Note: the PDK is modified. The flow below ran on IHP SG13G2 with a modified .lib file, in which the cells' delays, pin capacitances and power were randomly rescaled. The results are therefore not those of the original IHP SG13G2. The other PDK files (.lef, .gds, wire RC) are unchanged.

<file path="config.mk">
export PLATFORM = ihp-sg13g2
export DESIGN_NAME = accel_shot_detector
export DESIGN_NICKNAME = d
export VERILOG_FILES = /design/src/rtl/accel_shot_detector.sv
export SDC_FILE = /design/constraint.sdc
export NUM_CORES = 1
export LEC_CHECK = 0
export ABC_AREA = 1
export ABC_CLOCK_PERIOD_IN_PS = 4000
export BUFFER_PORTS_ARGS = -buffer_cell sg13g2_buf_4
export CAP_MARGIN = 40
export CORE_MARGIN = 17
export CORE_UTILIZATION = 55
export DETAILED_ROUTE_END_ITERATION = 8
export LIB_FILES = /design/modified/sg13g2_stdcell_typ_1p20V_25C.lib
export PLACE_DENSITY = 0.75
export SLEW_MARGIN = 20
export SYNTH_ARGS = -nofsm -noshare
export SYNTH_HDL_FRONTEND = slang
export SYNTH_SLANG_ARGS = --single-unit
</file>
<file path="constraint.sdc">
create_clock -name CLK100MHZ -period 4 [get_ports CLK100MHZ]
set_input_delay 0 -clock CLK100MHZ [delete_from_list [all_inputs] [get_ports CLK100MHZ]]
set_output_delay 0 -clock CLK100MHZ [all_outputs]
set_load 0.02 [all_outputs]
</file>
<file path="src/rtl/accel_shot_detector.sv">
`default_nettype none
// ============================================================================
//  Module   : accel_shot_detector
//  Purpose  : Smooths 16-bit X-axis accelerometer samples with a power-of-two
//             moving average and detects one basketball shot gesture per
//             swing (rest -> swing -> release). Each detected shot produces a
//             single-cycle pulse carrying the peak filtered value and the
//             swing duration in samples.
//  Ports    : CLK100MHZ  in   system clock
//             rst        in   synchronous reset, active-high
//             x_raw      in   16b two's-complement X sample
//             x_valid    in   one sample per high cycle
//             filt_x     out  16b signed moving average
//             filt_valid out  pulse, filt_x updated (1 cycle after x_valid)
//             shot_valid out  pulse, shot detected (1 cycle after filt_valid)
//             shot_peak  out  16b signed peak of the last shot (held)
//             shot_dur   out  8b swing length of the last shot (held)
//             state_dbg  out  0=FILL 1=WAIT_REST 2=SWING 3=COOLDOWN
//  Revision : 1.0  initial release
// ============================================================================
module accel_shot_detector #(
  parameter int AVG_LOG2         = 3,
  parameter int REST_BAND        = 64,
  parameter int REST_SAMPLES     = 8,
  parameter int TRIG_THRESH      = 600,
  parameter int DROP             = 200,
  parameter int MAX_SWING        = 200,
  parameter int COOLDOWN_SAMPLES = 64
) (
  input  logic               CLK100MHZ,
  input  logic               rst,
  input  logic signed [15:0] x_raw,
  input  logic               x_valid,
  output logic signed [15:0] filt_x,
  output logic               filt_valid,
  output logic               shot_valid,
  output logic signed [15:0] shot_peak,
  output logic        [7:0]  shot_dur,
  output logic        [1:0]  state_dbg
);

  localparam int DEPTH = 1 << AVG_LOG2;
  localparam int SW    = 16 + AVG_LOG2;

  localparam logic signed [15:0] REST_HI   = 16'(REST_BAND);
  localparam logic signed [15:0] REST_LO   = 16'(-REST_BAND);
  localparam logic signed [15:0] TRIG      = 16'(TRIG_THRESH);
  localparam logic signed [16:0] DROP_V    = 17'(DROP);
  localparam logic        [7:0]  REST_N    = 8'(REST_SAMPLES);
  localparam logic        [7:0]  MAX_N     = 8'(MAX_SWING);
  localparam logic        [7:0]  FILL_LAST = 8'(DEPTH - 1);
  localparam logic        [7:0]  COOL_LAST = 8'(COOLDOWN_SAMPLES - 1);
  localparam logic [AVG_LOG2-1:0] WP_INC   = AVG_LOG2'(1);

  // --------------------------------------------------------------------------
  // Moving-average filter
  // --------------------------------------------------------------------------
  logic signed [15:0]   ring [DEPTH];
  logic [AVG_LOG2-1:0]  wp;
  logic signed [SW-1:0] sum;
  logic signed [SW-1:0] x_ext;
  logic signed [SW-1:0] old_ext;
  logic signed [SW-1:0] sum_next;

  always_comb begin
    x_ext    = {{AVG_LOG2{x_raw[15]}}, x_raw};
    old_ext  = {{AVG_LOG2{ring[wp][15]}}, ring[wp]};
    sum_next = sum + x_ext - old_ext;
  end

  always_ff @(posedge CLK100MHZ) begin
    if (rst) begin
      for (int i = 0; i < DEPTH; i++) ring[i] <= '0;
      wp         <= '0;
      sum        <= '0;
      filt_x     <= '0;
      filt_valid <= 1'b0;
    end else begin
      filt_valid <= x_valid;
      if (x_valid) begin
        sum      <= sum_next;
        ring[wp] <= x_raw;
        wp       <= wp + WP_INC;
        // The sum of DEPTH 16-bit samples never exceeds SW bits, so the low
        // 16 bits above the fraction are exactly sum >>> AVG_LOG2.
        filt_x   <= sum_next[AVG_LOG2 +: 16];
      end
    end
  end

  // --------------------------------------------------------------------------
  // Gesture state machine (advances on filt_valid only)
  // --------------------------------------------------------------------------
  typedef enum logic [1:0] {
    FILL      = 2'd0,
    WAIT_REST = 2'd1,
    SWING     = 2'd2,
    COOLDOWN  = 2'd3
  } state_t;

  state_t             state;
  logic [7:0]         cnt;
  logic [7:0]         rest_cnt;
  logic [7:0]         dur;
  logic signed [15:0] peak;

  logic               at_rest;
  logic               armed;
  logic               trig;
  logic               release_hit;
  logic [7:0]         dur_inc;
  logic signed [16:0] filt17;
  logic signed [16:0] drop_lvl;

  always_comb begin
    at_rest     = (filt_x >= REST_LO) && (filt_x <= REST_HI);
    armed       = (rest_cnt >= REST_N);
    trig        = (filt_x >= TRIG);
    filt17      = {filt_x[15], filt_x};
    // 17-bit threshold so a very negative peak cannot wrap positive.
    drop_lvl    = {peak[15], peak} - DROP_V;
    release_hit = (filt17 <= drop_lvl);
    dur_inc     = dur + 8'd1;
  end

  always_ff @(posedge CLK100MHZ) begin
    if (rst) begin
      state      <= FILL;
      cnt        <= '0;
      rest_cnt   <= '0;
      dur        <= '0;
      peak       <= '0;
      shot_valid <= 1'b0;
      shot_peak  <= '0;
      shot_dur   <= '0;
    end else begin
      shot_valid <= 1'b0;
      if (filt_valid) begin
        case (state)
          FILL: begin
            if (cnt == FILL_LAST) begin
              state    <= WAIT_REST;
              cnt      <= '0;
              rest_cnt <= '0;
            end else begin
              cnt <= cnt + 8'd1;
            end
          end

          WAIT_REST: begin
            // Arming uses the rest count accumulated before this sample.
            if (armed && trig) begin
              state    <= SWING;
              peak     <= filt_x;
              dur      <= 8'd1;
              rest_cnt <= '0;
            end else if (at_rest) begin
              if (rest_cnt != 8'hFF) rest_cnt <= rest_cnt + 8'd1;
            end else if (!armed) begin
              rest_cnt <= '0;
            end
            // Once armed, the averaged ramp between the rest band and the
            // trigger level must not disarm, so the count is held there.
          end

          SWING: begin
            if (release_hit) begin
              shot_valid <= 1'b1;
              shot_peak  <= peak;
              shot_dur   <= dur_inc;
              state      <= COOLDOWN;
              cnt        <= '0;
            end else if (dur_inc >= MAX_N) begin
              state <= COOLDOWN;
              cnt   <= '0;
            end else begin
              dur <= dur_inc;
              if (filt_x > peak) peak <= filt_x;
            end
          end

          COOLDOWN: begin
            if (cnt == COOL_LAST) begin
              state    <= WAIT_REST;
              cnt      <= '0;
              rest_cnt <= '0;
            end else begin
              cnt <= cnt + 8'd1;
            end
          end

          default: state <= FILL;
        endcase
      end
    end
  end

  assign state_dbg = state;

endmodule
`default_nettype wire

</file>
<file path="ihp-sg13g2_excerpts/config.mk">
# From ihp-sg13g2/config.mk (excerpt)
# The design's config.mk overrides what is set with ?=.
export DONT_USE_CELLS += \
sg13g2_lgcp_1 \
sg13g2_sighold \
sg13g2_slgcp_1 \
sg13g2_dfrbp_2
export IO_PLACER_V ?= Metal2
export IO_PLACER_H ?= Metal3
export MIN_ROUTING_LAYER    ?= Metal2
export MAX_ROUTING_LAYER    ?= Metal5
</file>
<file path="ihp-sg13g2_excerpts/tech.lef">
# From ihp-sg13g2/lef/sg13g2_tech.lef (excerpt)
LAYER Metal2
  TYPE ROUTING ;
  DIRECTION VERTICAL ;
  PITCH 0.48 ;
  WIDTH 0.20 ;
END Metal2
LAYER Metal3
  TYPE ROUTING ;
  DIRECTION HORIZONTAL ;
  PITCH 0.42 ;
  WIDTH 0.20 ;
END Metal3
LAYER Metal4
  TYPE ROUTING ;
  DIRECTION VERTICAL ;
  PITCH 0.48 ;
  WIDTH 0.20 ;
END Metal4
LAYER Metal5
  TYPE ROUTING ;
  DIRECTION HORIZONTAL ;
  PITCH 0.42 ;
  WIDTH 0.20 ;
END Metal5
# From ihp-sg13g2/lef/sg13g2_stdcell.lef (excerpt)
SITE CoreSite
  CLASS CORE ;
  SIZE 0.48 BY 3.78 ;
END CoreSite
</file>
<file path="ihp-sg13g2_excerpts/setRC.tcl">
# From ihp-sg13g2/setRC.tcl (excerpt)
# Resistance in kohm and capacitance in pF, per um of wire. Final timing uses extracted values instead.
set_layer_rc -layer Metal2 -resistance 2.53519E-03 -capacitance 1.69121E-04
set_layer_rc -layer Metal3 -resistance 1.54329E-03 -capacitance 1.82832E-04
set_layer_rc -layer Metal4 -resistance 6.31424E-04 -capacitance 1.66454E-04
set_layer_rc -layer Metal5 -resistance 6.84051E-04 -capacitance 8.57431E-05
set_wire_rc -signal -resistance 2.07259E-03 -capacitance 1.73072E-04
set_wire_rc -clock -resistance 2.48603E-03 -capacitance 1.44812E-04
</file>
<file path="ihp-sg13g2_excerpts/modified/cells.lib">
/* modified .lib: these are not the original PDK's values */
/* An excerpt, not the whole library; the values are the modified ones that the flow read. Cells:
   for some kinds of gate, the type with the most instances after synthesis (run 1). It also covers
   part of the worst setup path after layout (run 1). Some of that path's arcs have their delay
   table, with only the index points near the path's slews and loads. Where several tables fit an
   arc's edges, the slowest sets its delay; tables that set no delay on this path are left out. The
   other tables are samples, cut to their first index points. Everything else is left out. */
/* /design/modified/sg13g2_stdcell_typ_1p20V_25C.lib (modified) */
library (sg13g2_stdcell_typ_1p20V_25C) {
  delay_model : table_lookup;
  capacitive_load_unit (1,pf);
  leakage_power_unit : "1pW";
  time_unit : "1ns";
  voltage_unit : "1V";
  input_threshold_pct_fall : 50;
  input_threshold_pct_rise : 50;
  nom_voltage : 1.2;
  output_threshold_pct_fall : 50;
  output_threshold_pct_rise : 50;
  slew_lower_threshold_pct_fall : 20;
  slew_lower_threshold_pct_rise : 20;
  slew_upper_threshold_pct_fall : 80;
  slew_upper_threshold_pct_rise : 80;
  power_lut_template (POWER_7x7ds1) {
    variable_1 : input_transition_time;
    variable_2 : total_output_net_capacitance;
  }
  lu_table_template (TIMING_DELAY_7x7ds1) {
    variable_1 : input_net_transition;
    variable_2 : total_output_net_capacitance;
  }
  power_lut_template (passive_POWER_7x1ds1) {
    variable_1 : input_transition_time;
  }
  cell (sg13g2_a21oi_1) {
    area : 9.072;
    pin (Y) {
      direction : "output";
      function : "!((A1*A2)+B1)";
      timing () {
        related_pin : "A1";
        timing_sense : negative_unate;
        timing_type : combinational;
        cell_fall (TIMING_DELAY_7x7ds1) {
          index_1 ("0.0186, 0.0966");
          index_2 ("0.001, 0.0234, 0.039");
          values ( \
            "0.0477795, 0.162475, 0.239947", \
            "0.0830454, 0.213307, 0.291478" \
          );
        }
      }
    }
    pin (A1) {
      direction : "input";
      capacitance : 0.00271253;
      rise_capacitance : 0.00268733;
      fall_capacitance : 0.00273773;
    }
    pin (A2) {
      direction : "input";
      capacitance : 0.00274454;
      rise_capacitance : 0.00278624;
      fall_capacitance : 0.00270284;
    }
    pin (B1) {
      direction : "input";
      capacitance : 0.00259046;
      rise_capacitance : 0.00265392;
      fall_capacitance : 0.00252701;
    }
  }
  cell (sg13g2_a22oi_1) {
    area : 10.8486;
    cell_leakage_power : 120.813;
    pin (Y) {
      direction : "output";
      function : "!((A1*A2)+(B1*B2))";
    }
    pin (A1) {
      direction : "input";
      capacitance : 0.00279325;
      rise_capacitance : 0.00277251;
      fall_capacitance : 0.00281399;
    }
    pin (A2) {
      direction : "input";
      capacitance : 0.00278612;
      rise_capacitance : 0.00283235;
      fall_capacitance : 0.0027399;
    }
    pin (B1) {
      direction : "input";
      capacitance : 0.00273408;
      rise_capacitance : 0.00285754;
      fall_capacitance : 0.00261063;
    }
    pin (B2) {
      direction : "input";
      capacitance : 0.00271385;
      rise_capacitance : 0.00277091;
      fall_capacitance : 0.0026568;
    }
  }
  cell (sg13g2_and2_1) {
    area : 9.072;
    cell_leakage_power : 137.61;
    pin (X) {
      direction : "output";
      function : "(A*B)";
      timing () {
        related_pin : "A";
        timing_sense : positive_unate;
        timing_type : combinational;
        cell_rise (TIMING_DELAY_7x7ds1) {
          index_1 ("0.0186, 0.0966, 0.174");
          index_2 ("0.001, 0.0234");
          values ( \
            "0.0729272, 0.14859", \
            "0.108336, 0.18507", \
            "0.131572, 0.209215" \
          );
        }
      }
    }
    pin (A) {
      direction : "input";
      capacitance : 0.00294937;
      rise_capacitance : 0.00295147;
      fall_capacitance : 0.00294726;
    }
    pin (B) {
      direction : "input";
      capacitance : 0.0029419;
      rise_capacitance : 0.00300382;
      fall_capacitance : 0.00287998;
    }
  }
  cell (sg13g2_buf_1) {
    area : 7.2576;
    cell_leakage_power : 56.2617;
    pin (X) {
      direction : "output";
      function : "A";
      timing () {
        related_pin : "A";
        timing_sense : positive_unate;
        timing_type : combinational;
        cell_rise (TIMING_DELAY_7x7ds1) {
          index_1 ("0.0186, 0.0966, 0.174, 0.3294");
          index_2 ("0.001, 0.0234, 0.039");
          values ( \
            "0.0482099, 0.111856, 0.154124", \
            "0.0804851, 0.144751, 0.187089", \
            "0.100674, 0.165656, 0.207913", \
            "0.128921, 0.196623, 0.2388" \
          );
        }
      }
    }
    pin (A) {
      direction : "input";
      capacitance : 0.00205968;
      rise_capacitance : 0.00208638;
      fall_capacitance : 0.00203299;
    }
  }
  cell (sg13g2_dfrbpq_1) {
    area : 48.9888;
    cell_leakage_power : 306.31;
    pin (Q) {
      direction : "output";
      function : "IQ";
      timing () {
        related_pin : "CLK";
        timing_sense : non_unate;
        timing_type : rising_edge;
        cell_rise (TIMING_DELAY_7x7ds1) {
          index_1 ("0.0186, 0.0966");
          index_2 ("0.039, 0.0648");
          values ( \
            "0.196005, 0.249189", \
            "0.224319, 0.277238" \
          );
        }
      }
    }
    pin (CLK) {
      direction : "input";
      capacitance : 0.00276968;
      rise_capacitance : 0.00296935;
      fall_capacitance : 0.00253673;
      internal_power () {
        rise_power (passive_POWER_7x1ds1) {
          index_1 ("0.0186, 0.0966");
          values ( \
            "0.00950025, 0.00916803" \
          );
        }
      }
    }
    pin (D) {
      direction : "input";
      capacitance : 0.00141962;
      rise_capacitance : 0.00140953;
      fall_capacitance : 0.00142972;
    }
    pin (RESET_B) {
      direction : "input";
      capacitance : 0.00508666;
      rise_capacitance : 0.00509659;
      fall_capacitance : 0.00507838;
    }
    ff (IQ,IQN) {
      clear : "RESET_B'";
      clocked_on : "CLK";
      next_state : "D";
    }
  }
  cell (sg13g2_inv_1) {
    area : 5.4432;
    cell_leakage_power : 39.692;
    pin (Y) {
      direction : "output";
      function : "!(A)";
      timing () {
        related_pin : "A";
        timing_sense : negative_unate;
        timing_type : combinational;
        cell_rise (TIMING_DELAY_7x7ds1) {
          index_1 ("0.0186, 0.0966");
          index_2 ("0.001, 0.0234");
          values ( \
            "0.024472, 0.101027", \
            "0.0474017, 0.151581" \
          );
        }
      }
      internal_power () {
        related_pin : "A";
        rise_power (POWER_7x7ds1) {
          index_1 ("0.0186, 0.0966");
          index_2 ("0.001, 0.0234, 0.039");
          values ( \
            "0.00101731, 0.0013082, 0.0013042", \
            "0.00101701, 0.00114627, 0.00119763" \
          );
        }
      }
    }
    pin (A) {
      direction : "input";
      capacitance : 0.00309685;
      rise_capacitance : 0.00315274;
      fall_capacitance : 0.00304097;
    }
  }
  cell (sg13g2_mux2_1) {
    area : 18.144;
    cell_leakage_power : 147.803;
    pin (X) {
      direction : "output";
      function : "(!S*A0)+(S*A1)";
      timing () {
        related_pin : "S";
        timing_sense : negative_unate;
        timing_type : combinational;
        when : "(A0 * !A1)";
        cell_fall (TIMING_DELAY_7x7ds1) {
          index_1 ("0.0966, 0.174");
          index_2 ("0.001, 0.0234");
          values ( \
            "0.21499, 0.297496", \
            "0.241582, 0.323941" \
          );
        }
      }
    }
    pin (A0) {
      direction : "input";
      capacitance : 0.00239127;
      rise_capacitance : 0.00242779;
      fall_capacitance : 0.00235475;
    }
    pin (A1) {
      direction : "input";
      capacitance : 0.00248076;
      rise_capacitance : 0.00251713;
      fall_capacitance : 0.0024444;
    }
    pin (S) {
      direction : "input";
      capacitance : 0.00434327;
      rise_capacitance : 0.00438307;
      fall_capacitance : 0.00430347;
    }
  }
  cell (sg13g2_nand2_1) {
    area : 7.2576;
    cell_leakage_power : 39.8103;
    pin (Y) {
      direction : "output";
      function : "!(A*B)";
      timing () {
        related_pin : "B";
        timing_sense : negative_unate;
        timing_type : combinational;
        cell_rise (TIMING_DELAY_7x7ds1) {
          index_1 ("0.0186, 0.0966");
          index_2 ("0.001, 0.0234");
          values ( \
            "0.0336285, 0.114601", \
            "0.0663405, 0.169511" \
          );
        }
      }
    }
    pin (A) {
      direction : "input";
      capacitance : 0.00268391;
      rise_capacitance : 0.00272271;
      fall_capacitance : 0.00264512;
    }
    pin (B) {
      direction : "input";
      capacitance : 0.00276965;
      rise_capacitance : 0.00287931;
      fall_capacitance : 0.00265999;
    }
  }
  cell (sg13g2_nor2_1) {
    area : 7.2576;
    cell_leakage_power : 51.4126;
    pin (Y) {
      direction : "output";
      function : "!(A+B)";
      internal_power () {
        related_pin : "B";
        rise_power (POWER_7x7ds1) {
          index_1 ("0.0186, 0.0966, 0.174");
          index_2 ("0.001, 0.0234");
          values ( \
            "0.00223291, 0.00265055", \
            "0.00214952, 0.00239736", \
            "0.00230356, 0.00237525" \
          );
        }
      }
    }
    pin (A) {
      direction : "input";
      capacitance : 0.00255417;
      rise_capacitance : 0.00253023;
      fall_capacitance : 0.00257811;
    }
    pin (B) {
      direction : "input";
      capacitance : 0.00245201;
      rise_capacitance : 0.00251393;
      fall_capacitance : 0.00239009;
    }
  }
  cell (sg13g2_nor3_2) {
    area : 16.3296;
    pin (Y) {
      direction : "output";
      function : "!(A+B+C)";
      timing () {
        related_pin : "C";
        timing_sense : negative_unate;
        timing_type : combinational;
        cell_rise (TIMING_DELAY_7x7ds1) {
          index_1 ("0.0186, 0.0966, 0.174");
          index_2 ("0.001, 0.0468");
          values ( \
            "0.0467609, 0.256061", \
            "0.0702227, 0.285667", \
            "0.084629, 0.316582" \
          );
        }
      }
    }
    pin (A) {
      direction : "input";
      capacitance : 0.00483814;
      rise_capacitance : 0.00478288;
      fall_capacitance : 0.00489339;
    }
    pin (B) {
      direction : "input";
      capacitance : 0.00483151;
      rise_capacitance : 0.00483013;
      fall_capacitance : 0.00483289;
    }
    pin (C) {
      direction : "input";
      capacitance : 0.00468035;
      rise_capacitance : 0.00482425;
      fall_capacitance : 0.00453645;
    }
  }
  cell (sg13g2_o21ai_1) {
    area : 9.072;
    cell_leakage_power : 74.7176;
    pin (Y) {
      direction : "output";
      function : "!((A1+A2)*B1)";
      timing () {
        related_pin : "A1";
        timing_sense : negative_unate;
        timing_type : combinational;
        cell_rise (TIMING_DELAY_7x7ds1) {
          index_1 ("0.0186, 0.0966, 0.174");
          index_2 ("0.001, 0.0234");
          values ( \
            "0.0808782, 0.270589", \
            "0.115371, 0.309799", \
            "0.1378, 0.343356" \
          );
        }
      }
    }
    pin (A1) {
      direction : "input";
      capacitance : 0.00401214;
      rise_capacitance : 0.00412237;
      fall_capacitance : 0.00390191;
    }
    pin (A2) {
      direction : "input";
      capacitance : 0.00397531;
      rise_capacitance : 0.00419777;
      fall_capacitance : 0.00375286;
    }
    pin (B1) {
      direction : "input";
      capacitance : 0.00381946;
      rise_capacitance : 0.00392655;
      fall_capacitance : 0.00371237;
    }
  }
  cell (sg13g2_or2_1) {
    area : 9.072;
    cell_leakage_power : 106.852;
    pin (X) {
      direction : "output";
      function : "(A+B)";
      timing () {
        related_pin : "A";
        timing_sense : positive_unate;
        timing_type : combinational;
        cell_rise (TIMING_DELAY_7x7ds1) {
          index_1 ("0.0186, 0.0966");
          index_2 ("0.001, 0.0234");
          values ( \
            "0.0580577, 0.126011", \
            "0.0963363, 0.164829" \
          );
        }
      }
    }
    pin (A) {
      direction : "input";
      capacitance : 0.00288844;
      rise_capacitance : 0.00287738;
      fall_capacitance : 0.00289948;
    }
    pin (B) {
      direction : "input";
      capacitance : 0.00268763;
      rise_capacitance : 0.00274828;
      fall_capacitance : 0.00262697;
    }
  }
  cell (sg13g2_tiehi) {
    area : 7.2576;
    cell_leakage_power : 47.0335;
    pin (L_HI) {
      direction : "output";
      function : "1";
    }
  }
  cell (sg13g2_xnor2_1) {
    area : 14.5152;
    cell_leakage_power : 157.761;
    pin (Y) {
      direction : "output";
      function : "!(A^B)";
    }
    pin (A) {
      direction : "input";
      capacitance : 0.00562179;
      rise_capacitance : 0.00565498;
      fall_capacitance : 0.0055886;
    }
    pin (B) {
      direction : "input";
      capacitance : 0.00508831;
      rise_capacitance : 0.00510961;
      fall_capacitance : 0.00506701;
    }
  }
  cell (sg13g2_xor2_1) {
    area : 14.5152;
    pin (X) {
      direction : "output";
      function : "(A^B)";
      timing () {
        related_pin : "B";
        timing_sense : positive_unate;
        timing_type : combinational;
        when : "!A";
        cell_rise (TIMING_DELAY_7x7ds1) {
          index_1 ("0.0966, 0.174");
          index_2 ("0.001, 0.0234");
          values ( \
            "0.134844, 0.300782", \
            "0.161884, 0.327919" \
          );
        }
      }
    }
    pin (A) {
      direction : "input";
      capacitance : 0.00574527;
      rise_capacitance : 0.00581365;
      fall_capacitance : 0.00567688;
    }
    pin (B) {
      direction : "input";
      capacitance : 0.00513561;
      rise_capacitance : 0.00521677;
      fall_capacitance : 0.00505445;
    }
  }
}
</file>
Results with the modified .lib:
# [Use of the excerpt's cells after synthesis (run 1)]
[synth_cells_by_type] cell="nor2_1" count=316 area_um2=2293.4
[synth_cells_by_type] cell="inv_1" count=281 area_um2=1529.5
[synth_cells_by_type] cell="dfrbpq_1" count=221 area_um2=10826.5
[synth_cells_by_type] cell="a22oi_1" count=129 area_um2=1399.5
[synth_cells_by_type] cell="a21oi_1" count=110 area_um2=997.9
[synth_cells_by_type] cell="buf_1" count=87 area_um2=631.4
[synth_cells_by_type] cell="o21ai_1" count=69 area_um2=626.0
[synth_cells_by_type] cell="nand2_1" count=65 area_um2=471.7
[synth_cells_by_type] cell="xnor2_1" count=44 area_um2=638.7
[synth_cells_by_type] cell="mux2_1" count=11 area_um2=199.6
[synth_cells_by_type] cell="nor3_2" count=11 area_um2=179.6
[synth_cells_by_type] cell="xor2_1" count=9 area_um2=130.6
[synth_cells_by_type] cell="and2_1" count=8 area_um2=72.6
[synth_cells_by_type] cell="or2_1" count=2 area_um2=18.1
[synth_cells_by_type] cell="tiehi" count=1 area_um2=7.3
[synth_cells_by_type] cell="other types (18)" count=267 area_um2=2932.1
[synth_cells_by_type] cell="all cells" count=1631 area_um2=22954.5

# [Cell delays on the worst setup path of the routed design (run 1)]
# Extracted parasitics: loads include the wires, and delays are computed at the effective capacitance, not at the whole load.
[layout_path_start] path_type="flip-flop to flip-flop" launch_clock_arrival_ns=0.2789
[layout_path_arcs] cell="dfrbpq_1" arc="CLK to Q" edges="rise to rise" wire_delay_in_ns=0.0000 input_slew_ns=0.0250 load_cap_pF=0.0426 cell_delay_ns=0.2057
[layout_path_arcs] cell="buf_1" arc="A to X" edges="rise to rise" wire_delay_in_ns=0.0001 input_slew_ns=0.1315 load_cap_pF=0.0184 cell_delay_ns=0.1396
[layout_path_arcs] cell="buf_1" arc="A to X" edges="rise to rise" wire_delay_in_ns=0.0001 input_slew_ns=0.0812 load_cap_pF=0.0383 cell_delay_ns=0.1780
[layout_path_arcs] cell="buf_1" arc="A to X" edges="rise to rise" wire_delay_in_ns=0.0013 input_slew_ns=0.1565 load_cap_pF=0.0329 cell_delay_ns=0.1865
[layout_path_arcs] cell="buf_1" arc="A to X" edges="rise to rise" wire_delay_in_ns=0.0004 input_slew_ns=0.1360 load_cap_pF=0.0358 cell_delay_ns=0.1886
[layout_path_arcs] cell="buf_1" arc="A to X" edges="rise to rise" wire_delay_in_ns=0.0007 input_slew_ns=0.1471 load_cap_pF=0.0360 cell_delay_ns=0.1924
[layout_path_arcs] cell="mux2_1" arc="S to X" edges="rise to fall" wire_delay_in_ns=0.0002 input_slew_ns=0.1478 load_cap_pF=0.0044 cell_delay_ns=0.2450
[layout_path_arcs] cell="a21oi_1" arc="A1 to Y" edges="fall to rise" wire_delay_in_ns=0.0000 input_slew_ns=0.0478 load_cap_pF=0.0037 cell_delay_ns=0.0882
[layout_path_arcs] cell="a21oi_1" arc="A1 to Y" edges="rise to fall" wire_delay_in_ns=0.0000 input_slew_ns=0.0795 load_cap_pF=0.0108 cell_delay_ns=0.1304
[layout_path_arcs] cell="xnor2_1" arc="B to Y" edges="fall to rise" wire_delay_in_ns=0.0001 input_slew_ns=0.1087 load_cap_pF=0.0092 cell_delay_ns=0.1661
[layout_path_arcs] cell="xor2_1" arc="B to X" edges="rise to rise" wire_delay_in_ns=0.0001 input_slew_ns=0.1500 load_cap_pF=0.0066 cell_delay_ns=0.1953
[layout_path_arcs] cell="nand2_1" arc="B to Y" edges="rise to fall" wire_delay_in_ns=0.0000 input_slew_ns=0.1123 load_cap_pF=0.0034 cell_delay_ns=0.0944
[layout_path_arcs] cell="inv_1" arc="A to Y" edges="fall to rise" wire_delay_in_ns=0.0000 input_slew_ns=0.0672 load_cap_pF=0.0098 cell_delay_ns=0.0757
[layout_path_arcs] cell="nor2_1" arc="B to Y" edges="rise to fall" wire_delay_in_ns=0.0001 input_slew_ns=0.0651 load_cap_pF=0.0114 cell_delay_ns=0.0660
[layout_path_arcs] cell="nand2_1" arc="B to Y" edges="fall to rise" wire_delay_in_ns=0.0000 input_slew_ns=0.0590 load_cap_pF=0.0061 cell_delay_ns=0.0716
[layout_path_arcs] cell="nor3_2" arc="B to Y" edges="rise to fall" wire_delay_in_ns=0.0001 input_slew_ns=0.0561 load_cap_pF=0.0064 cell_delay_ns=0.0468
[layout_path_arcs] cell="nor2b_2" arc="A to Y" edges="fall to rise" wire_delay_in_ns=0.0000 input_slew_ns=0.0468 load_cap_pF=0.0137 cell_delay_ns=0.0780
[layout_path_arcs] cell="nor2b_2" arc="A to Y" edges="rise to fall" wire_delay_in_ns=0.0002 input_slew_ns=0.0759 load_cap_pF=0.0052 cell_delay_ns=0.0415
[layout_path_arcs] cell="nor2b_2" arc="A to Y" edges="fall to rise" wire_delay_in_ns=0.0000 input_slew_ns=0.0264 load_cap_pF=0.0129 cell_delay_ns=0.0690
[layout_path_arcs] cell="nor2b_2" arc="A to Y" edges="rise to fall" wire_delay_in_ns=0.0002 input_slew_ns=0.0697 load_cap_pF=0.0096 cell_delay_ns=0.0470
[layout_path_arcs] cell="nor3_2" arc="C to Y" edges="fall to rise" wire_delay_in_ns=0.0001 input_slew_ns=0.0324 load_cap_pF=0.0169 cell_delay_ns=0.1237
[layout_path_arcs] cell="nor2b_2" arc="A to Y" edges="rise to fall" wire_delay_in_ns=0.0002 input_slew_ns=0.1385 load_cap_pF=0.0074 cell_delay_ns=0.0589
[layout_path_arcs] cell="nor3_1" arc="C to Y" edges="fall to rise" wire_delay_in_ns=0.0001 input_slew_ns=0.0397 load_cap_pF=0.0065 cell_delay_ns=0.1121
[layout_path_arcs] cell="nor3_2" arc="B to Y" edges="rise to fall" wire_delay_in_ns=0.0001 input_slew_ns=0.1203 load_cap_pF=0.0058 cell_delay_ns=0.0666
[layout_path_arcs] cell="nor2b_2" arc="A to Y" edges="fall to rise" wire_delay_in_ns=0.0000 input_slew_ns=0.0516 load_cap_pF=0.0020 cell_delay_ns=0.0428
[layout_path_end] t_arrival_ns=3.1927 required_ns=4.2013 slack_ns=1.0086

Results with the modified .lib:
==> out/metrics.yaml, run 1 <==
run_status:
  status: "completed"
final_layout:
  multi_input_area_mm2: 0.00930
  n_fill_cell: 2137
  diodes: 0
  stdcell_count: 1954
  final_core_util_pct: 65.3
  register_area_mm2: 0.0108
  drive_gt1_share_pct: 7.52
  area_delta_synth_final_pct: 16.2
  nets: 1974
logic_synthesis:
  synth.area.top_cells: "dfrbpq_1 47%, nor2_1 10%, inv_1 6.7%, a22oi_1 6.1%, nor3_1 5.7%"
  synth_compound_area_share_pct: 14.1
  synth_cell_types: 33
  yosysMostFrequentCell: "nor2_1"
  synth_common_cells: "316 x nor2_1, 281 x inv_1, 221 x dfrbpq_1"
  synth-simple-area-share_pct: 22.2
  synth_mux_area_share_pct: 0.869
  yosys_most_used_dff: "dfrbpq_1"
  ys_seq_area_share_pct: 47.2
  syn_avg_cell_area_um2: 14.1
  synth_area_mm2: 0.0230
  syn_inst: 1631
  synth_top_area_share_pct: 47.2
  netlist.top_cell.by_area: "dfrbpq_1"
  synth_comb_area_leader: "simple AND/OR/NAND/NOR gates"
  synth_warnings: 1
  ys_seq_elements: 221
  synth-xor-area-share_pct: 3.35
sta:
  drv_fanout: 0
  finalCriticalPeriod_ns: 2.99
  rsz0062_at_grt: "false"
  max_slew_margin_pct: 82.8
  fin_hold_ws_ns: 0.124
  hold_viol: 0
  maxSlewViolCount: 0
  fin_crit_sh_pct: 74.8
  worst_slew_pin_slew_ns: 0.430
  clock.fmax_ghz: 0.334
  setup_tns_ns: 0
  setup_violations: 0
  skew_ns: 0.0119
power:
  p_per_area_mw_per_mm2: 197
  totalPowerFinal_w: 0.00526
  leakage_nw: 759
  irDropWorstVdd_mv: 11.4
worst_hold_path:
  min_path_type: "in -> reg"
flow_run:
  maxCapViolCount: 0
global_routing:
  antenna_found_initial: 0
  grt_pass1_vias: 11100
  grt_first_pass_wirelength_um: 69500
  grt_overflow_total: 0
  grt_usage_pct: 9.94
  grt_max_degree: 9
drt:
  wl_per_cell_um: 21.7
  via_per_inst: 5.62
  vias: 11000
  drcViolationCount: 0
  wl_um: 42300
  ant_nets: 0
  drt_iter0_drc: 711
  first_pass_iters: 5
floorplan:
  die_w_um: 238
  initial_utilization_pct: 56.2
  fp.dieH_um: 238
  fp.coreArea_mm2: 0.0409
  ios: 63
  std_cell_rows: 53
  dieArea_mm2: 0.0568
  tap-cell-count: 0
place:
  io_buffer_count: 62
  dp.cells: 1907
  place.gp.congestion: 0.484
  dp_hpwl_um: 33500
clock_network:
  numCtsBuffers: 33
  cts_root_buf: "buf_8"
  cts-resized-gates: 0
  cts_sinks: 221
  cts_tree: "built"
  cts_max_path_buffers: 3
  hold_buffers: 13
  insertion_delay_ns: 0.29
  h-tree-depth: 2
  path_clk_slew_ns: 0.03
  postCtsSetupBuffers: 0
critical_path:
  path_max_fanout: 8
  required_ns: 4.20
  crit_type: "reg -> reg"
  cp-end-kind: "flip-flop"
  start_kind: "flip-flop"
  worstPathArrival_ns: 3.19
-- power breakdown --
group          total, W  internal [W]  switching (W)
registers       0.00274       0.00267      0.0000671
logic          0.000957      0.000397       0.000560
clock network   0.00157      0.000965       0.000602
-- placed cells by master, fill, tap and decap left out, types with 2 or more instances in the layout --
cell	netlist	final
mux2_1	11	11
inv_1	281	281
nand2_2	3	3
buf_1	87	114
buf_16	3	28
buf_8	11	6
nand4_1	2	2
a21oi_2	7	7
a221oi_1	6	6
buf_4	7	62
dfrbpq_1	221	221
nor2b_1	21	21
nor3_1	143	143
xnor2_1	44	44
inv_8	3	3
dlygate4sd3_1	0	13
nand3_1	5	5
o21ai_1	69	69
and2_1	8	8
a21oi_1	110	110
tiehi	1	221
nor2b_2	15	15
nand2b_1	6	6
a21o_1	2	2
nor3_2	11	11
nor4_1	9	9
nand2_1	65	65
nor2_1	316	316
xor2_1	9	9
a22oi_1	129	129
or2_1	2	2
nor2_2	11	11
-- registers in the layout, indices dropped and copies added (netlist names), named ones only --
name	count
cnt	8
dur	8
filt_valid	1
filt_x	16
peak	16
rest_cnt	8
ring	128
shot_dur	8
shot_peak	16
shot_valid	1
state_dbg	2
sum	3
wp	3
-- layout make-up --
cell class                      instances  share of cell area [%]
Sequential cell                       221                    40.6
Multi-Input combinational cell       1004                    34.9
Timing Repair Buffer                  189                    7.27
Tie cell                              221                    6.01
Inverter                              285                    5.97
Clock buffer                           34                    5.29
-- stage by stage --
step | cell area [um2] | setup WS [ns]
2_1_floorplan | 24600 | 1.74
3_3_place_gp | 25000 | 1.16
3_5_place_dp | 25000 | 1.04
4_1_cts | 26700 | 1.04
5_1_grt | 26700 | 0.670
6_report | 26700 | 1.01
-- path summary, 6_finish.rpt --
| check | from | end | slack [ns] | cells after the start |
|---|---|---|---|---|
| max | flip-flop | filt_x[15] | 1.01 | 24 |
| min | x_raw[14] | ring[6][14] | 0.12 | 4 |
| max reg2reg | flip-flop | filt_x[15] | 1.01 | 24 |
| min reg2reg | rest_cnt[6] | rest_cnt[6] | 0.24 | 2 |
-- critical path, stage by stage (launching register included) --
cell,delay [ns]
dfrbpq_1,0.21
buf_1,0.14
buf_1,0.18
buf_1,0.19
buf_1,0.19
buf_1,0.19
mux2_1,0.24
a21oi_1,0.09
a21oi_1,0.13
xnor2_1,0.17
xor2_1,0.20
nand2_1,0.09
inv_1,0.08
nor2_1,0.07
nand2_1,0.07
nor3_2,0.05
nor2b_2,0.08
nor2b_2,0.04
nor2b_2,0.07
nor2b_2,0.05
nor3_2,0.12
nor2b_2,0.06
nor3_1,0.11
nor3_2,0.07
nor2b_2,0.04
-- metal layers --
| layer | global-route usage [%] | wire length (um) |
|---|---|---|
| Metal2 | 25.5 | 22700 |
| Metal3 | 15.3 | 18200 |
| Metal4 | 0.176 | 1470 |
| Metal5 | 0 | 13 |
-- logic make-up after synthesis --
| kind of cell | count (synthesis) |
|---|---|
| AO/OA/AOI/OAI | 323 |
| XOR/XNOR | 53 |
| buffers and inverters | 405 |
| flip-flops | 221 |
| multiplexers | 11 |
| other | 1 |
| AND/OR/NAND/NOR | 617 |
(Power assumes the default switching activity.)
==> run 2: changes to the inputs <==
--- a/config.mk
+++ b/config.mk
@@ -6,7 +6,7 @@
 export NUM_CORES = 1
 export LEC_CHECK = 0
 export ABC_AREA = 1
-export ABC_CLOCK_PERIOD_IN_PS = 4000
+export ABC_CLOCK_PERIOD_IN_PS = 3070
 export BUFFER_PORTS_ARGS = -buffer_cell sg13g2_buf_4
 export CAP_MARGIN = 40
 export CORE_MARGIN = 17
==> constraint.sdc (replaced) <==
create_clock -name CLK100MHZ -period 3.07 [get_ports CLK100MHZ]
set_input_delay 0 -clock CLK100MHZ [delete_from_list [all_inputs] [get_ports CLK100MHZ]]
set_output_delay 0 -clock CLK100MHZ [all_outputs]
set_load 0.02 [all_outputs]
Results with the modified .lib:
==> run 2 against run 1 <==
Effect of this change: total power is 30% higher; die area did not move; core utilization is 0.17 points higher; clock skew decreased by 0.0034 ns; first-iteration DRC count shrank 16%; sequential power up 30%; combinational power up 31%; cell count rose by 0.41%; wire length down 1.5%; setup slack worse by 0.68 ns.
==> out/metrics.yaml, run 2 (synthesis results as in run 1) <==
run_status:
  status: "completed"
critical_path:
  crit_type: "reg -> reg"
  path_max_fanout: 8  # unchanged
  cp_slowest_cell: "xnor2_1"
  cp-end-kind: "flip-flop"
  worstPathArrival_ns: 2.94  # -0.25 ns
  start_kind: "flip-flop"
  max_stage_delay_ns: 0.20  # -0.04 ns
  crit_top_cell: "nor2b_2"
  required_ns: 3.27  # -0.93 ns
  cp_top_family: "simple AND/OR/NAND/NOR gates"
  worstRegToRegCells: 25  # +4.2%
  cp.depth: 25  # +4.2%
  worst-path-buf-inv: 5  # -1
clock_network:
  cts_max_path_buffers: 3  # unchanged
  cts_tree: "built"
  cts_root_buf: "buf_8"
  h-tree-depth: 2  # unchanged
  postCtsSetupBuffers: 0  # unchanged
  numCtsBuffers: 33  # unchanged
  path_clk_slew_ns: 0.03  # about the same
  insertion_delay_ns: 0.29  # about the same
  cts_sinks: 221  # unchanged
final_layout:
  largest_register: "ring"
  largest_reg_flops: 128  # unchanged
  drive_gt1_share_pct: 7.70  # +0.17 points
  final_common_cell: "nor2_1"
  area_delta_synth_final_pct: 16.5
  nets: 1982  # +0.41%
  final_cell_mix: "316 x nor2_1, 281 x inv_1, 221 x dfrbpq_1, 221 x tiehi, 143 x nor3_1"
  diodes: 0  # unchanged
  n_fill_cell: 2078  # -2.8%
worst_hold_path:
  min_path_type: "in -> reg"
  hold_path_depth: 4  # unchanged
sta:
  drv_fanout: 0  # unchanged
  fin_hold_ws_ns: 0.116  # -0.00851 ns
  maxSlewViolCount: 0  # unchanged
  rsz0062_at_grt: "false"
  hold_viol: 0  # unchanged
  setup_tns_ns: 0  # unchanged
  skew_ns: 0.00849  # -0.00339 ns
  clock.fmax_ghz: 0.365  # +9.1%
  setup_violations: 0  # unchanged
  worst_slew_pin_slew_ns: 0.345  # -0.0855 ns
  fin_crit_sh_pct: 89.3  # +15 points
  finalCriticalPeriod_ns: 2.74  # -0.249 ns
  max_slew_margin_pct: 86.2  # +3.4 points
global_routing:
  antenna_found_initial: 0  # unchanged
  grt_max_degree: 9  # unchanged
  grt_usage_pct: 9.70  # -0.25 points
  grt_pass1_vias: 10900  # -1.3%
  grt_first_pass_wirelength_um: 68100  # -2.0%
  grt_overflow_total: 0  # unchanged
floorplan:
  tap-cell-count: 0  # unchanged
  ios: 63  # unchanged
  fp.coreArea_mm2: 0.0409  # unchanged
  dieArea_mm2: 0.0568  # unchanged
  fp.dieH_um: 238  # unchanged
  std_cell_rows: 53  # unchanged
  die_w_um: 238  # unchanged
  initial_utilization_pct: 56.2  # unchanged
power:
  p_sw_share_pct: 23.3  # -0.050 points
  power.share.combinational_pct: 18.2  # about the same
  p_sw_w: 0.00160  # +30%
  p_int_w: 0.00525  # +30%
  sequentialPowerShare_pct: 52.0  # about the same
  p_clk_share_pct: 29.8  # about the same
  leakage_nw: 763  # +0.55%
  p_per_area_mw_per_mm2: 256  # +30%
  irDropWorstVdd_mv: 13.7  # +20%
drt:
  wl_per_cell_um: 21.2  # -1.9%
  ant_nets: 0  # unchanged
  drcViolationCount: 0  # unchanged
  wl_um: 41700  # -1.5%
  drt_iter0_drc: 598  # -16%
  via_per_inst: 5.56  # -1.2%
  first_pass_iters: 7  # +2
  vias: 10900  # -0.81%
place:
  dp_hpwl_um: 33100  # -1.3%
  io_buffer_count: 62  # unchanged
  place.gp.congestion: 0.496  # +2.4%
flow_run:
  maxCapViolCount: 0  # unchanged
-- run 2: cell types whose count changed in the layout (fill, tap and decap cells not counted) --
cell | before | now
a21oi_2 | 7 | 8
buf_1 | 114 | 119
buf_2 | 0 | 3
a21oi_1 | 110 | 109
-- run 2: area by class of cell --
type	instances	area, um2	area share (%)
clock buffer	34	1410	5.28
tie	221	1600	6.00
inverter	285	1590	5.95
sequential	221	10800	40.5
timing repair buffer	197	2000	7.49
multi-input combinational	1004	9300	34.8
-- run 2: power groups by stage --
stage / logic [W] / clock network, W / registers [W]
after floorplan: 0.00101 / 0 / 0.00353
after global placement: 0.00119 / 0 / 0.00359
after detailed placement: 0.00123 / 0 / 0.00359
after CTS: 0.00124 / 0.00207 / 0.00356
after global routing: 0.00139 / 0.00217 / 0.00357
final: 0.00125 / 0.00204 / 0.00356
-- run 2: path summary, 6_finish.rpt --
kind	start	to	slack, ns
min reg2reg	shot_peak[13]	shot_peak[13]	0.24
max	flip-flop	filt_x[15]	0.33
max reg2reg	flip-flop	filt_x[15]	0.33
min	x_raw[10]	ring[1][10]	0.12
-- run 2: what timing repair did --
action	4_1_cts	5_1_grt
hold buffers	13	0
setup endpoints to repair	0	1
endpoints found under the hold margin	29	0
gates resized for setup	0	3
-- run 2: worst reg2reg max path, stage by stage (launching register included) --
cell      delay (ns)
dfrbpq_1        0.19
inv_8           0.06
buf_1           0.13
buf_1           0.19
buf_1           0.17
o21ai_1         0.11
a21oi_1         0.11
nor3_1          0.07
a21oi_1         0.19
xnor2_1         0.20
xnor2_1         0.17
and2_1          0.16
nor2_1          0.06
inv_1           0.05
nor3_2          0.04
nor2b_2         0.07
nor3_2          0.04
nor2b_2         0.08
nor2b_2         0.04
nor2b_2         0.07
nor2b_2         0.05
nor3_2          0.11
nor2b_2         0.06
nor3_1          0.12
nor3_2          0.07
nor2b_2         0.05
-- run 2: through the flow --
stage                     cells  setup WS (ns)  area (um2)  util [%]  total power (W)
after global routing       1962       0.000436       26700      65.4          0.00714
after CTS                  1962          0.269       26700      65.4          0.00688
after detailed placement   1915          0.283       25100      61.4          0.00482
final                      1962          0.328       26700      65.4          0.00685
after floorplan            1851          0.813       24600         -          0.00454
after global placement     1915          0.395       25100      61.4          0.00478
-- run 2: per-layer routing --
| metal | up-vias | wire [um] | track usage, % |
|---|---|---|---|
| Metal5 | - | 7 | 0 |
| Metal4 | 4 | 1680 | 0.399 |
| Metal3 | 242 | 17600 | 14.6 |
| Metal2 | 4799 | 22400 | 25.0 |
| Metal1 | 5856 | - | - |
==> run 3: changes to the inputs <==
--- a/config.mk
+++ b/config.mk
@@ -11,9 +11,11 @@
 export CAP_MARGIN = 40
 export CORE_MARGIN = 17
 export CORE_UTILIZATION = 55
+export CTS_BUF_LIST = sg13g2_buf_2 sg13g2_buf_4 sg13g2_buf_8
 export DETAILED_ROUTE_END_ITERATION = 8
 export LIB_FILES = /design/modified/sg13g2_stdcell_typ_1p20V_25C.lib
 export PLACE_DENSITY = 0.75
+export REMOVE_ABC_BUFFERS = 1
 export SLEW_MARGIN = 20
 export SYNTH_ARGS = -nofsm -noshare
 export SYNTH_HDL_FRONTEND = slang
Results with the modified .lib:
==> run 3 against run 2 <==
Effect of this change: cell count grew 0.36%; register-to-register slack lost 0.07 ns; sequential share of layout area rose by 0.91 points; non-clock buffer count increased by 6; combinational power is essentially flat; critical path type unchanged; critical endpoint unchanged; largest power group unchanged.
==> out/metrics.yaml, run 3 (synthesis results as in run 1) <==
run_status:
  status: "completed"
drt:
  dr_wl_metal4_um: 1380  # -18%
  ant_nets: 0  # unchanged
  drt_iter0_drc: 571  # -4.5%
  vias: 10900  # +0.43%
  wl_metal3_um: 18700  # +5.8%
  drcViolationCount: 0  # unchanged
  wl_metal2_um: 22000  # -1.7%
  first_pass_iters: 5  # -2
  wl_per_cell_um: 21.4  # +0.59%
  wl_um: 42100  # +0.95%
  via_per_inst: 5.56  # about the same
  top_layer_used: "Metal5"
clock_network:
  path_clk_slew_ns: 0.03  # about the same
  cts_tree: "built"
  insertion_delay_ns: 0.26  # -0.03 ns
  numCtsBuffers: 33  # unchanged
  cts_root_buf: "buf_8"
  cts_max_path_buffers: 3  # unchanged
  cts_sinks: 221  # unchanged
  h-tree-depth: 2  # unchanged
sta:
  fin_crit_sh_pct: 91.7  # +2.4 points
  clock.fmax_ghz: 0.355  # -2.6%
  setup_violations: 0  # unchanged
  maxSlewViolCount: 0  # unchanged
  hold_viol: 0  # unchanged
  rsz0062_at_grt: "false"
  finalCriticalPeriod_ns: 2.82  # +0.0736 ns
  skew_ns: 0.00803  # -0.000455 ns
  setup_slack_ns: 0.254  # -0.0736 ns
  setup_tns_ns: 0  # unchanged
  drv_fanout: 0  # unchanged
  worst_slew_pin_slew_ns: 0.342  # -0.00271 ns
  fin_hold_ws_ns: 0.161  # +0.0450 ns
  max_slew_margin_pct: 86.4  # +0.11 points
power:
  p_per_area_mw_per_mm2: 237  # -7.6%
  leakage_nw: 772  # +1.2%
  irDropWorstVdd_mv: 3.53  # -74%
final_layout:
  diodes: 0  # unchanged
  final_common_cell: "nor2_1"
  final_cell_mix: "316 x nor2_1, 282 x inv_1, 221 x dfrbpq_1, 221 x tiehi, 143 x nor3_1"
  n_fill_cell: 2193  # +5.5%
  largest_register: "ring"
  nets: 1988  # +0.30%
  largest_reg_flops: 128  # unchanged
  area_delta_synth_final_pct: 13.9
  drive_gt1_share_pct: 7.52  # -0.18 points
  fin_area_mm2: 0.0262  # -2.2%
global_routing:
  grt_usage_pct: 9.77  # +0.077 points
  antenna_found_initial: 0  # unchanged
  grt_pass1_vias: 10800  # -0.92%
  grt_first_pass_wirelength_um: 68200  # +0.11%
  grt_max_degree: 9  # unchanged
  grt_overflow_total: 0  # unchanged
critical_path:
  cp_top_family: "simple AND/OR/NAND/NOR gates"
  max_stage_delay_ns: 0.20  # about the same
  cp.depth: 30  # +20%
  required_ns: 3.24  # -0.03 ns
  crit_type: "reg -> reg"
  worstPathArrival_ns: 2.98  # +0.04 ns
  crit_path_end: "filt_x[15]"
  cp-end-kind: "flip-flop"
  start_kind: "flip-flop"
  worst-path-buf-inv: 2  # -3
  cp_slowest_cell: "dfrbpq_1"
  path_max_fanout: 7  # -1
  worstRegToRegCells: 30  # +20%
  r2r_end: "filt_x[15]"
  rrSetupSlack_ns: 0.25  # -0.07 ns
  crit_top_cell: "nor2b_2"
place:
  placed_cell_area_mm2: 0.0251  # +0.17%
  dp_hpwl_um: 34100  # +3.0%
  dp_slack_ns: 0.320  # +0.0377 ns
  place.gp.congestion: 0.485  # -2.2%
  io_buffer_count: 62  # unchanged
floorplan:
  die_w_um: 238  # unchanged
  initial_utilization_pct: 56.2  # unchanged
  tap-cell-count: 0  # unchanged
  dieArea_mm2: 0.0568  # unchanged
  fp.coreArea_mm2: 0.0409  # unchanged
  fp.dieH_um: 238  # unchanged
  std_cell_rows: 53  # unchanged
  ios: 63  # unchanged
flow_run:
  maxCapViolCount: 0  # unchanged
worst_hold_path:
  min_path_type: "in -> reg"
==> run 3: worst min path at each step <==
stage | to | cells past startpoint | slack [ns] | startpoint
final | ring[6][4] | 4 | 0.16 | x_raw[4]
after global routing | ring[2][11] | 4 | 0.16 | x_raw[11]
after CTS | ring[3][11] | 4 | 0.13 | x_raw[11]
after detailed placement | filt_valid | 2 | 0.17 | rst
after global placement | filt_valid | 2 | 0.17 | rst
after floorplan | cnt[5] | 1 | 0.05 | rst
==> run 3: what timing repair did <==
| action | 4_1_cts | 5_1_grt |
|---|---|---|
| gates resized for setup | 0 | 0 |
| endpoints found under the setup margin | 0 | 0 |
| hold endpoints to repair | 30 | 0 |
| hold buffers | 13 | 0 |
| setup buffers | 0 | 0 |
==> run 3: where the power goes <==
group          switching [W]  internal (W)
Sequential         0.0000881       0.00347
Combinational       0.000740      0.000519
Clock               0.000686      0.000684
==> run 3: layout make-up <==
class / count / area (um2) / share of cell area (%)
repair buffers: 203 / 2040 / 7.81
flip-flops and latches: 221 / 10800 / 41.4
clock buffers: 33 / 778 / 2.98
multi-input cells: 1004 / 9300 / 35.5
inverters: 285 / 1590 / 6.08
clock inverters: 2 / 12.7 / 0.0486
tie cells: 221 / 1600 / 6.13
==> run 3: per-layer routing <==
metal / track usage (%) / vias up
Metal5: 0 / -
Metal2: 24.3 / 4835
Metal4: 0.0691 / 7
Metal3: 15.7 / 228
Metal1: - / 5878
==> run 3: tightest hold or removal path, stage by stage <==
cell and delay (ns):
buf_4 0.06, buf_1 0.14, a22oi_1 0.13, inv_1 0.05
==> run 3: per-stage QoR <==
step           power [W]  util, %  instances
2_1_floorplan    0.00445        -       1731
3_3_place_gp     0.00480     61.5       1921
3_5_place_dp     0.00483     61.5       1921
4_1_cts          0.00621     64.0       1969
5_1_grt          0.00648     64.0       1969
6_report         0.00619     64.0       1969
